$ cat config.mk
export PLATFORM = ihp-sg13g2
export DESIGN_NAME = vp_recovery_ctrl
export DESIGN_NICKNAME = d
export VERILOG_FILES = /design/src/rtl/vp_recovery_pkg.sv /design/src/rtl/vp_undo_stack.sv /design/src/rtl/vp_recovery_ctrl.sv
export SDC_FILE = /design/constraint.sdc
export NUM_CORES = 1
export LEC_CHECK = 0
export ABC_AREA = 0
export CORE_AREA = 17 17 279 282
export DETAILED_ROUTE_END_ITERATION = 16
export DIE_AREA = 0 0 296 299
export DONT_BUFFER_PORTS = 1
export HOLD_SLACK_MARGIN = 0.15
export MAX_ROUTING_LAYER = Metal4
export PLACE_DENSITY_LB_ADDON = 0.12
export REMOVE_ABC_BUFFERS = 1
export SYNTH_ARGS = -nofsm -noshare
export SYNTH_HDL_FRONTEND = slang
export SYNTH_HIERARCHICAL = 1
export SYNTH_SLANG_ARGS = --single-unit
$ cat constraint.sdc
create_clock -name clk -period 2.8 [get_ports clk]
set_input_delay 0.28 -clock clk [delete_from_list [all_inputs] [get_ports clk]]
set_output_delay 0.28 -clock clk [all_outputs]
set_load 0.03 [all_outputs]
$ cat src/rtl/vp_recovery_pkg.sv
// Shared types and constants for the load-value-prediction recovery controller.
package vp_recovery_pkg;

  localparam int unsigned ADDR_WIDTH     = 32;
  localparam int unsigned DATA_WIDTH     = 32;
  localparam int unsigned REG_ADDR_WIDTH = 5;
  localparam int unsigned STAT_WIDTH     = 32;

  localparam logic [ADDR_WIDTH-1:0] REDIRECT_OFFSET = ADDR_WIDTH'(4);

  typedef enum logic [2:0] {
    IDLE,
    SPEC,
    FLUSH,
    ROLLBACK,
    REDIRECT,
    HS,
    RELEASE
  } vp_rec_state_t;

  typedef struct packed {
    logic [REG_ADDR_WIDTH-1:0] rd;
    logic [DATA_WIDTH-1:0]     data;
  } undo_entry_t;

endpackage

$ cat src/rtl/vp_undo_stack.sv
// LIFO undo log of {register, overwritten value}; clear beats pop beats push.
module vp_undo_stack
  import vp_recovery_pkg::*;
#(
  parameter int unsigned DEPTH = 8
) (
  input  logic                    clk,
  input  logic                    rst,
  input  logic                    clear,
  input  logic                    push,
  input  logic                    pop,
  input  undo_entry_t             push_entry,
  output undo_entry_t             top_c,
  output logic                    full_c,
  output logic                    empty_c,
  output logic [$clog2(DEPTH):0]  count
);

  localparam int unsigned PW = $clog2(DEPTH);
  localparam int unsigned CW = PW + 1;

  undo_entry_t   mem_q [DEPTH];
  logic [CW-1:0] count_q, count_d;
  logic [PW-1:0] top_idx;
  logic          do_push;

  assign full_c  = (count_q == CW'(DEPTH));
  assign empty_c = (count_q == '0);
  assign do_push = push && !full_c && !pop && !clear;
  assign top_idx = PW'(count_q - CW'(1));
  assign top_c   = mem_q[top_idx];
  assign count   = count_q;

  always_comb begin
    count_d = count_q;
    if (clear)               count_d = '0;
    else if (pop && !empty_c) count_d = count_q - CW'(1);
    else if (do_push)        count_d = count_q + CW'(1);
  end

  always_ff @(posedge clk) begin
    if (rst) count_q <= '0;
    else     count_q <= count_d;
  end

  // Storage needs no reset: entries above the count are never read.
  always_ff @(posedge clk) begin
    if (do_push) mem_q[PW'(count_q)] <= push_entry;
  end

endmodule

$ cat src/rtl/vp_recovery_ctrl.sv
// Value-prediction misprediction recovery: undo-log, rollback, redirect, handshake.
// Define VP_RECOVERY_STATS_EN to build the recovery/commit event counters.
module vp_recovery_ctrl
  import vp_recovery_pkg::*;
#(
  parameter int unsigned LOG_DEPTH = 8
) (
  input  logic                      clk,
  input  logic                      rst_n,
  input  logic                      spec_start,
  input  logic [ADDR_WIDTH-1:0]     spec_pc,
  input  logic                      vp_done,
  input  logic                      en_recover,
  input  logic                      recovery_done_ack,
  input  logic                      rf_wr_valid,
  input  logic [REG_ADDR_WIDTH-1:0] rf_wr_addr,
  input  logic [DATA_WIDTH-1:0]     rf_old_data,
  output logic                      flush,
  output logic                      rb_wr_valid,
  output logic [REG_ADDR_WIDTH-1:0] rb_wr_addr,
  output logic [DATA_WIDTH-1:0]     rb_wr_data,
  output logic                      redirect_valid,
  output logic [ADDR_WIDTH-1:0]     redirect_pc,
  output logic                      recovery_done,
  output logic                      out_lock_off,
  output logic                      spec_stall,
  output logic [STAT_WIDTH-1:0]     stat_recoveries,
  output logic [STAT_WIDTH-1:0]     stat_commits
);

  localparam int unsigned CW = $clog2(LOG_DEPTH) + 1;

  vp_rec_state_t             state_q, state_d;
  logic [ADDR_WIDTH-1:0]     pc_q, pc_d;
  logic                      flush_q, flush_d;
  logic                      rb_valid_q, rb_valid_d;
  logic [REG_ADDR_WIDTH-1:0] rb_addr_q, rb_addr_d;
  logic [DATA_WIDTH-1:0]     rb_data_q, rb_data_d;
  logic                      redir_valid_q, redir_valid_d;
  logic [ADDR_WIDTH-1:0]     redir_pc_q, redir_pc_d;
  logic                      done_q, done_d;
  logic                      lock_off_q, lock_off_d;

  logic                      clear_c, push_c, pop_c, full_c, empty_c;
  logic [CW-1:0]             log_count;
  undo_entry_t               push_entry_c, top_c;

  assign push_entry_c = '{rd: rf_wr_addr, data: rf_old_data};

  vp_undo_stack #(.DEPTH(LOG_DEPTH)) u_log (
    .clk        (clk),
    .rst        (rst_n),
    .clear      (clear_c),
    .push       (push_c),
    .pop        (pop_c),
    .push_entry (push_entry_c),
    .top_c      (top_c),
    .full_c     (full_c),
    .empty_c    (empty_c),
    .count      (log_count)
  );

  // Outputs are registered decodes of the next state, so each appears in the state's own cycle.
  always_comb begin
    state_d       = state_q;
    pc_d          = pc_q;
    clear_c       = 1'b0;
    push_c        = 1'b0;
    pop_c         = 1'b0;

    case (state_q)
      IDLE: begin
        if (spec_start) begin
          pc_d    = spec_pc;
          clear_c = 1'b1;
          state_d = SPEC;
        end
      end
      SPEC: begin
        push_c = rf_wr_valid && (rf_wr_addr != '0) && !full_c;
        if (en_recover) begin
          state_d = FLUSH;
        end else if (vp_done) begin
          clear_c = 1'b1;
          state_d = IDLE;
        end
      end
      FLUSH, ROLLBACK: begin
        if (empty_c) begin
          state_d = REDIRECT;
        end else begin
          pop_c   = 1'b1;
          state_d = ROLLBACK;
        end
      end
      REDIRECT: state_d = HS;
      HS:       if (recovery_done_ack) state_d = RELEASE;
      RELEASE:  state_d = IDLE;
      default:  state_d = IDLE;
    endcase

    flush_d       = (state_d == FLUSH);
    rb_valid_d    = pop_c;
    rb_addr_d     = pop_c ? top_c.rd : '0;
    rb_data_d     = pop_c ? top_c.data : '0;
    redir_valid_d = (state_d == REDIRECT);
    redir_pc_d    = (state_d == REDIRECT) ? pc_q + REDIRECT_OFFSET : '0;
    done_d        = (state_d == HS);
    lock_off_d    = (state_d == RELEASE);
  end

  always_ff @(posedge clk) begin
    if (rst_n) begin
      state_q       <= IDLE;
      pc_q          <= '0;
      flush_q       <= 1'b0;
      rb_valid_q    <= 1'b0;
      rb_addr_q     <= '0;
      rb_data_q     <= '0;
      redir_valid_q <= 1'b0;
      redir_pc_q    <= '0;
      done_q        <= 1'b0;
      lock_off_q    <= 1'b0;
    end else begin
      state_q       <= state_d;
      pc_q          <= pc_d;
      flush_q       <= flush_d;
      rb_valid_q    <= rb_valid_d;
      rb_addr_q     <= rb_addr_d;
      rb_data_q     <= rb_data_d;
      redir_valid_q <= redir_valid_d;
      redir_pc_q    <= redir_pc_d;
      done_q        <= done_d;
      lock_off_q    <= lock_off_d;
    end
  end

  assign flush          = flush_q;
  assign rb_wr_valid    = rb_valid_q;
  assign rb_wr_addr     = rb_addr_q;
  assign rb_wr_data     = rb_data_q;
  assign redirect_valid = redir_valid_q;
  assign redirect_pc    = redir_pc_q;
  assign recovery_done  = done_q;
  assign out_lock_off   = lock_off_q;
  assign spec_stall     = (state_q == SPEC) && (log_count == CW'(LOG_DEPTH));

`ifdef VP_RECOVERY_STATS_EN
  logic [STAT_WIDTH-1:0] rec_q, rec_d, com_q, com_d;

  always_comb begin
    rec_d = rec_q + STAT_WIDTH'(state_q == REDIRECT);
    com_d = com_q + STAT_WIDTH'((state_q == SPEC) && vp_done && !en_recover);
  end

  always_ff @(posedge clk) begin
    if (rst_n) begin
      rec_q <= '0;
      com_q <= '0;
    end else begin
      rec_q <= rec_d;
      com_q <= com_d;
    end
  end

  assign stat_recoveries = rec_q;
  assign stat_commits    = com_q;
`else
  assign stat_recoveries = '0;
  assign stat_commits    = '0;
`endif

endmodule

==> results of run 1 <==
## per-stage QoR
step | TNS (ns) | instances | cell area (um2) | setup slack (ns) | power, mW
2_1_floorplan | -609.53 | 1640 | 35600 | -3.03 | 9.48
3_3_place_gp | 0 | 1742 | 36400 | 0.640 | 9.58
3_5_place_dp | 0 | 1742 | 36400 | 0.614 | 9.60
4_1_cts | 0 | 1882 | 40400 | 0.603 | 14.6
5_1_grt | 0 | 1888 | 40400 | 0.418 | 14.9
6_report | 0 | 1888 | 40400 | 0.610 | 14.5
## cells in the mapped netlist (all sizes together)
cell type  instances  share of area, %
nand2             81               1.7
or4                4              0.18
nor2              35              0.78
a22oi              2             0.064
buf              186               5.5
tielo              1             0.021
nand4             10              0.32
dfrbpq           409                59
mux4              73               8.2
xor2               8              0.34
a21oi             45               1.2
o21ai             17              0.45
nor4               9              0.32
mux2             337                18
nand3             11              0.29
nor2b              8              0.23
nand3b             3              0.11
and3               4              0.15
and4               4              0.17
nand2b             8              0.23
a221oi             3              0.13
xnor2             11              0.47
or2                4              0.11
or3                7              0.26
tiehi              2             0.043
nor3              12              0.36
and2              48               1.3
inv               14              0.23
## where the power goes
group	internal, mW	total, mW	switching [mW]
registers	8.62	8.82	0.204
clock network	3.17	4.85	1.68
logic	0.462	0.825	0.364
total	12.3	14.5	2.25
## layer usage
metal   part of all wire (%)  global-route usage [%]  vias to the layer above
Metal1                     -                       -                     5714
Metal2                    52                    19.2                     4683
Metal3                    47                    14.4                       86
Metal4                   1.0                  0.0730                        0
Metal5                     0                       -                        -
## registers in the layout (all words and copies together) (netlist names)
signal and flops:
u_log/mem_q 296, state_q 3, pc_q 32, redirect_valid 1
rb_wr_data 32, u_log/count 4, flush 1, recovery_done 1
rb_wr_addr 5, redirect_pc 32, out_lock_off 1, rb_wr_valid 1
## cell type report
| class | instances | area share [%] |
|---|---|---|
| sequential | 409 | 49.6 |
| multi-input combinational | 744 | 29.7 |
| tie | 473 | 8.50 |
| clock buffer | 66 | 6.92 |
| timing repair buffer | 181 | 5.04 |
| inverter | 14 | 0.193 |
| clock inverter | 1 | 0.0135 |
## cell families after synthesis
logic type / count (synthesis) / share of synthesized area [%]
other: 3 / 0.0640
buffers and inverters: 200 / 5.77
AO/OA/AOI/OAI: 67 / 1.84
XOR/XNOR: 19 / 0.810
flip-flops: 409 / 58.9
multiplexers: 410 / 26.1
AND/OR/NAND/NOR: 248 / 6.52
## critical path: cells and delay by family (launching register included)
family	cells	cell delay, ns
buf+inv	3	0.71
flops	1	0.27
simple gates	5	1.09
## path summary, 6_finish.rpt
check,startpoint,end,slack [ns],cells after the start
hold reg to reg,pc_q[0]$_SDFFE_PP0P_,redirect_pc[0]$_SDFF_PP0_,0.27,1
setup / recovery,u_log/count[2]$_SDFFE_PP0P_,rb_wr_data[26]$_SDFF_PP0_,0.61,8
setup reg to reg,u_log/count[2]$_SDFFE_PP0P_,rb_wr_data[26]$_SDFF_PP0_,0.61,8
hold / removal,spec_start,state_q[0]$_SDFF_PP0_,0.20,4
## repair_timing
item	CTS	global route
hold endpoints to repair	335	0
hold buffers	73	0
setup buffers	0	0
==> results.py, run 1 <==
metrics = {
    "worst_setup_path": {
        "critical_path_class": "flip-flop to flip-flop",
        "end_kind": "flip-flop",
        "cp-start-kind": "flip-flop",
        "slowest_delay_ns": 0.40,
        "crit_top_cell": "buf_1",
        "path_cells": "nor3_2 > nor2b_2 > nor3_1 > buf_1 > nor2b_1 > buf_1 > buf_1 > and2_1",
        "crit_required_ns": 3.02,
        "critPathArrivalTime_ns": 2.41,
        "slowest_stage": "nor2b_1",
        "path_max_fanout": 8,
    },
    "placed_design": {
        "post-dp-hpwl_mm": 40.7,
        "gp_congestion": 0.669,
        "port_buffers": 0,
    },
    "layout": {
        "utilization_pct": 59.2,
        "nFillCells": 3275,
        "area_delta_synth_final_pct": 18.7,
        "multi_input_area_um2": 12000,
        "insertedDiodeCount": 0,
        "nets": 1960,
        "drive_gt1_share_pct": 4.61,
        "layout_common_cells": "dfrbpq_1 (409), tiehi (409), mux2_1 (337)",
        "seq_area_um2": 20000,
    },
    "drt": {
        "drt_iter0_drc": 425,
        "wl_per_cell_um": 29.9,
        "totalWireLength_mm": 56.4,
        "wl_metal4_um": 578,
        "wl_metal2_mm": 29.1,
        "firstDrtPassIters": 4,
        "drc": 0,
        "wl_metal3_mm": 26.8,
        "postRouteAntennaNets": 0,
        "vias": 10500,
        "via_per_inst": 5.55,
    },
    "worst_hold_path": {
        "hold_path_class": "primary input to flip-flop",
    },
    "yosys": {
        "synth_cell_types": 40,
        "syn_area_um2": 34000,
        "synth_warnings": 4,
        "syn_inst": 1356,
        "ys_seq_area_share_pct": 58.9,
        "synth-seq-cells": 409,
        "syn_area_per_cell_um2": 25.1,
    },
    "sta": {
        "post-route-min-period_ns": 2.19,
        "slew-limit-headroom_pct": 68.8,
        "slew_violations": 0,
        "hold_ws_ns": 0.204,
        "rsz0062_at_grt": "no",
        "drv_fanout": 0,
        "worst_slew_pin_slew_ns": 0.781,
        "finalCritPeriodShare_pct": 78.2,
        "finalClockSkew_ns": 0.0125,
        "final-setup-viol-count": 0,
        "fmax_ghz": 0.457,
        "hold_viol_final": 0,
    },
    "grt": {
        "grt_antenna_before_repair": 1,
        "grt_max_degree": 39,
        "grt_use_total_pct": 11.5,
        "grt_pass1_wl_mm": 86.2,
        "gr-total-overflow": 0,
        "grt_pass1_vias": 11600,
    },
    "clocking": {
        "cts.sink_count": 409,
        "cts_tree": "done",
        "path_clk_slew_ns": 0.03,
        "numCtsBuffers": 61,
        "cts.repair.resized": 0,
        "clock_latency_ns": 0.35,
        "htreeDepth": 3,
        "cts_root_buf": "buf_8",
        "clock_path_buffers": 3,
    },
    "die": {
        "nWellTaps": 0,
        "start_util_pct": 49.9,
        "die-area_um2": 88500,
        "fp.dieH_um": 299,
        "rows": 69,
        "core_area_um2": 68200,
        "io_pins": 215,
        "fp.dieW_um": 296,
    },
    "pwr": {
        "p_leak_nw": 2010,
        "ir_drop_v": 0.00571,
        "p_per_area_nw_per_um2": 359,
    },
    "run": {
        "maxCapViolCount": 0,
    },
    "run_status": {
        "status": "completed",
    },
}
Power figures use the tool's default switching activity.
==> run 2, diff against run 1 <==
==> constraint.sdc (replaced) <==
create_clock -name clk -period 2.1 [get_ports clk]
set_input_delay 0.21 -clock clk [delete_from_list [all_inputs] [get_ports clk]]
set_output_delay 0.21 -clock clk [all_outputs]
set_load 0.03 [all_outputs]
==> run 2 against run 1 <==
  * Worst setup slack worse by 0.47 ns
  * Sequential power is 34% higher
  * Cell count is 1.4% higher
  * Clock skew is 0.0035 ns lower
  * Combinational power is 37% higher
  * Worst hold slack worse by 0.042 ns
  * Core utilization is 0.59 points higher
  * Cell area is 1.0% higher
  * Sequential cell count stayed put
  * Via count is 0.92% higher
  * First-iteration DRC count is 4.7% lower
  * Sequential share of layout area is 0.49 points lower
  * Critical endpoint is now u_log/mem_q[6][9]$_DFFE_PP_
  * Largest cell class unchanged
  * Largest power group unchanged
==> results.py, run 2 (same netlist as run 1, synthesis figures left out) <==
metrics = {
    "sta": {
        "fmax_ghz": 0.509,
        "worst_slew_pin_slew_ns": 0.401,
        "finalCritPeriodShare_pct": 93.5,
        "worst_slack_ns": 0.136,
        "hold_ws_ns": 0.162,
        "post-route-min-period_ns": 1.96,
        "drv_fanout": 0,
        "fin_setup_tns_ns": 0,
        "rsz0062_at_grt": "no",
        "final-setup-viol-count": 0,
        "hold_viol_final": 0,
        "slew-limit-headroom_pct": 84.0,
        "slew_violations": 0,
        "finalClockSkew_ns": 0.00898,
    },
    "drt": {
        "via_per_inst": 5.52,
        "vias": 10600,
        "wl_per_cell_um": 30.8,
        "drt_iter0_drc": 405,
        "postRouteAntennaNets": 0,
        "firstDrtPassIters": 4,
        "totalWireLength_mm": 58.9,
        "drc": 0,
    },
    "grt": {
        "gr-total-overflow": 0,
        "grt_use_total_pct": 12.0,
        "grt_pass1_wl_mm": 88.8,
        "grt_max_degree": 39,
        "grt_pass1_vias": 11600,
        "grt_antenna_before_repair": 0,
    },
    "die": {
        "fp.dieH_um": 299,
        "fp.dieW_um": 296,
        "nWellTaps": 0,
        "rows": 69,
        "die-area_um2": 88500,
        "start_util_pct": 49.9,
        "core_area_um2": 68200,
        "io_pins": 215,
    },
    "pwr": {
        "p_per_area_nw_per_um2": 475,
        "ir_drop_v": 0.00561,
        "p_leak_nw": 1990,
        "finalPower_mw": 19.4,
    },
    "clocking": {
        "clock_path_buffers": 3,
        "clock_latency_ns": 0.35,
        "cts_tree": "done",
        "cts_root_buf": "buf_8",
        "path_clk_slew_ns": 0.03,
        "numCtsBuffers": 61,
        "cts.sink_count": 409,
        "htreeDepth": 3,
    },
    "placed_design": {
        "placed_cell_area_um2": 36600,
        "preCtsSetupSlack_ns": 0.131,
        "gp_congestion": 0.668,
        "port_buffers": 0,
        "post-dp-hpwl_mm": 42.1,
    },
    "run": {
        "maxCapViolCount": 0,
    },
    "worst_setup_path": {
        "path_max_fanout": 8,
        "critPathArrivalTime_ns": 2.19,
        "cp-start-kind": "flip-flop",
        "crit_required_ns": 2.33,
        "critical_path_class": "flip-flop to flip-flop",
        "end_kind": "flip-flop",
    },
    "run_status": {
        "status": "completed",
    },
    "layout": {
        "nets": 1985,
        "layout_common_cells": "dfrbpq_1 (409), tiehi (409), mux2_1 (337)",
        "area_delta_synth_final_pct": 19.9,
        "nFillCells": 3255,
        "largest_reg_flops": 296,
        "drive_gt1_share_pct": 5.80,
        "top_register": "u_log/mem_q",
        "fin_area_um2": 40800,
    },
    "worst_hold_path": {
        "hold_path_class": "primary input to flip-flop",
    },
}
## run 2: where the power goes
part	switching (mW)	internal, mW	total, mW
sequential	0.294	11.5	11.8
clock	2.25	4.23	6.48
combinational	0.496	0.635	1.13
## run 2: what timing repair did
item | CTS | global route
endpoints found under the setup margin | 0 | 36
setup buffers | 0 | 2
resized for setup | 0 | 4
hold buffers | 81 | 0
hold endpoints to repair | 338 | 0
## run 2: critical path, stage by stage, from the launching register on
cell and delay (ns):
dfrbpq_1 0.23, nor2_1 0.17, nand2_1 0.14, nor4_1 0.25, nand2b_2 0.17, nor2_2 0.17
and3_2 0.28, buf_4 0.17, buf_8 0.10, mux2_1 0.16
## run 2: final timing paths
path,startpoint,end,slack (ns),cells after the start
worst max-delay path,state_q[1]$_SDFF_PP0_,u_log/mem_q[6][9]$_DFFE_PP_,0.14,9
worst max register to register,state_q[1]$_SDFF_PP0_,u_log/mem_q[6][9]$_DFFE_PP_,0.14,9
worst min-delay path,rst_n,rb_wr_valid$_SDFF_PP0_,0.16,2
worst min register to register,pc_q[0]$_SDFFE_PP0P_,redirect_pc[0]$_SDFF_PP0_,0.27,1
## run 2: layout make-up
class / count / area, um2 / share of cell area (%)
timing repair buffer: 206 / 2420 / 5.94
clock inverter: 1 / 5.44 / 0.0133
tie: 473 / 3430 / 8.41
antenna: 2 / 10.9 / 0.0267
multi-input combinational: 744 / 12000 / 29.5
sequential: 409 / 20000 / 49.1
clock buffer: 66 / 2800 / 6.86
inverter: 14 / 78.0 / 0.191
## run 2: stage by stage
stage | cells | utilization, %
6_report | 1915 | 59.8
5_1_grt | 1913 | 59.8
4_1_cts | 1905 | 59.7
3_5_place_dp | 1757 | 53.6
3_3_place_gp | 1757 | 53.6
2_1_floorplan | 1640 | -
## run 2: metal layers
layer / global-route usage (%) / vias to the layer above / wire length (um) / part of all wire, %
Metal2: 20.3 / 4723 / 30400 / 52
Metal3: 14.7 / 96 / 28000 / 47
Metal1: - / 5760 / - / -
Metal4: 0.0487 / 0 / 470 / 0.80
Metal5: - / - / 0 / 0
==> run 3, diff against run 2 <==
--- a/config.mk
+++ b/config.mk
@@ -13,6 +13,7 @@
 export HOLD_SLACK_MARGIN = 0.15
 export MAX_ROUTING_LAYER = Metal4
 export PLACE_DENSITY_LB_ADDON = 0.12
+export RECOVER_POWER = 50
 export REMOVE_ABC_BUFFERS = 1
 export SYNTH_ARGS = -nofsm -noshare
 export SYNTH_HDL_FRONTEND = slang
==> run 3 against run 2 <==
  * Sequential cell count is the same
  * Register-to-register slack is essentially flat
  * Non-clock buffer count is the same
  * Core utilization is essentially flat
==> results.py, run 3 (same netlist as run 1, synthesis figures left out) <==
metrics = {
    "drt": {
        "wl_per_cell_um": 30.7,
        "firstDrtPassIters": 4,
        "drc": 0,
        "totalWireLength_mm": 58.8,
        "via_per_inst": 5.53,
        "postRouteAntennaNets": 0,
        "drt_iter0_drc": 407,
        "vias": 10600,
    },
    "clocking": {
        "cts_root_buf": "buf_8",
        "clock_path_buffers": 3,
        "numCtsBuffers": 61,
        "clock_latency_ns": 0.35,
        "htreeDepth": 3,
        "path_clk_slew_ns": 0.03,
        "cts_tree": "done",
        "cts.sink_count": 409,
    },
    "layout": {
        "layout_common_cells": "dfrbpq_1 (409), tiehi (409), mux2_1 (337)",
        "area_delta_synth_final_pct": 19.8,
        "drive_gt1_share_pct": 5.54,
        "nFillCells": 3262,
        "stdcell_count": 1915,
        "top_register": "u_log/mem_q",
        "fin_area_um2": 40800,
        "nets": 1985,
        "largest_reg_flops": 296,
    },
    "pwr": {
        "p_per_area_nw_per_um2": 476,
        "p_leak_nw": 1990,
        "ir_drop_v": 0.00561,
        "finalPower_mw": 19.4,
    },
    "sta": {
        "drv_fanout": 0,
        "worst_slew_pin_slew_ns": 0.401,
        "post-route-min-period_ns": 1.97,
        "fin_setup_tns_ns": 0,
        "fmax_ghz": 0.509,
        "slew_violations": 0,
        "rsz0062_at_grt": "no",
        "hold_viol_final": 0,
        "final-setup-viol-count": 0,
        "slew-limit-headroom_pct": 84.0,
        "hold_ws_ns": 0.170,
        "finalCritPeriodShare_pct": 93.6,
        "finalClockSkew_ns": 0.00816,
    },
    "worst_setup_path": {
        "r2r-end": "u_log/mem_q[3][13]$_DFFE_PP_",
        "cp-start-kind": "flip-flop",
        "r2r_cells": 10,
        "critical_path_class": "flip-flop to flip-flop",
        "crit_required_ns": 2.32,
        "end_kind": "flip-flop",
        "r2r_slack_ns": 0.13,
        "path_max_fanout": 8,
        "critPathArrivalTime_ns": 2.19,
        "r2r-start": "u_log/count[0]$_SDFFE_PP0P_",
    },
    "grt": {
        "grt_pass1_wl_mm": 88.8,
        "gr-total-overflow": 0,
        "grt_pass1_vias": 11600,
        "grt_max_degree": 39,
        "grt_use_total_pct": 12.0,
        "grt_antenna_before_repair": 0,
    },
    "placed_design": {
        "post-dp-hpwl_mm": 42.1,
        "port_buffers": 0,
        "post-place-cells": 1757,
        "placed_cell_area_um2": 36600,
        "gp_congestion": 0.668,
    },
    "die": {
        "nWellTaps": 0,
        "start_util_pct": 49.9,
        "rows": 69,
        "fp.dieH_um": 299,
        "core_area_um2": 68200,
        "die-area_um2": 88500,
        "io_pins": 215,
        "fp.dieW_um": 296,
    },
    "worst_hold_path": {
        "holdPathEnd": "rb_wr_valid$_SDFF_PP0_",
        "hold_path_class": "primary input to flip-flop",
        "hold_depth": 2,
        "min_from": "rst_n",
    },
    "run": {
        "maxCapViolCount": 0,
    },
    "run_status": {
        "status": "completed",
    },
}
## run 3: changes by cell type in the layout (fill, tap and decap cells not counted)
cell / change
buf_2: -1
nor2b_2: -1
buf_1: +3
nor2_2: -1
nor2b_1: +1
buf_4: -2
nor2_1: +1
## run 3: area by class of cell
class	count	area, um2	area share (%)
diodes	2	10.9	0.0267
clock buffers	66	2800	6.86
clock inverters	1	5.44	0.0133
inverters	14	78.0	0.191
multi-input cells	744	12000	29.5
flip-flops and latches	409	20000	49.1
tie cells	473	3430	8.42
repair buffers	206	2410	5.90
## run 3: stage by stage
stage / util, % / worst slack (ns)
6_report: 59.8 / 0.135
3_5_place_dp: 53.6 / 0.131
3_3_place_gp: 53.6 / 0.167
4_1_cts: 59.7 / 0.113
5_1_grt: 59.8 / 0.00595
2_1_floorplan: - / -3.73
## run 3: critical path, stage by stage, from the launching register on
cell and delay [ns]:
dfrbpq_1 0.25, nor3_2 0.15, nor2b_1 0.24, nor3_1 0.07, buf_1 0.17, or2_1 0.15, nor2_1 0.11, nand3_1 0.13
buf_1 0.14, buf_1 0.24, mux2_1 0.20
## run 3: worst max-delay path by stage
| stage | cells after the start | end | slack, ns | startpoint |
|---|---|---|---|---|
| final | 10 | u_log/mem_q[3][13]$_DFFE_PP_ | 0.13 | u_log/count[0]$_SDFFE_PP0P_ |
| after global routing | 10 | u_log/mem_q[3][13]$_DFFE_PP_ | 0.006 | u_log/count[0]$_SDFFE_PP0P_ |
| after CTS | 9 | u_log/mem_q[0][29]$_DFFE_PP_ | 0.11 | state_q[1]$_SDFF_PP0_ |
| after detailed placement | 9 | u_log/mem_q[0][29]$_DFFE_PP_ | 0.13 | state_q[1]$_SDFF_PP0_ |
| after global placement | 10 | u_log/mem_q[3][4]$_DFFE_PP_ | 0.17 | u_log/count[0]$_SDFFE_PP0P_ |
| after floorplan | 6 | u_log/mem_q[5][0]$_DFFE_PP_ | -3.73 | u_log/count[1]$_SDFFE_PP0P_ |
## run 3: report_power, final
part / switching, mW / internal, mW
Clock: 2.25 / 4.23
Combinational: 0.495 / 0.634
Sequential: 0.294 / 11.5
Total: 3.04 / 16.4
## run 3: layer usage
metal / wire, um / track usage, % / up-vias
Metal3: 28000 / 14.7 / 92
Metal1: - / - / 5761
Metal4: 502 / 0.0487 / 0
Metal2: 30300 / 20.3 / 4728
Metal5: 0 / - / -
## run 3: repair_timing
item,CTS,global route
gates resized for setup,0,4
hold endpoints to repair,338,0
setup buffers,0,2
endpoints found under the setup margin,0,36
hold buffers,81,0
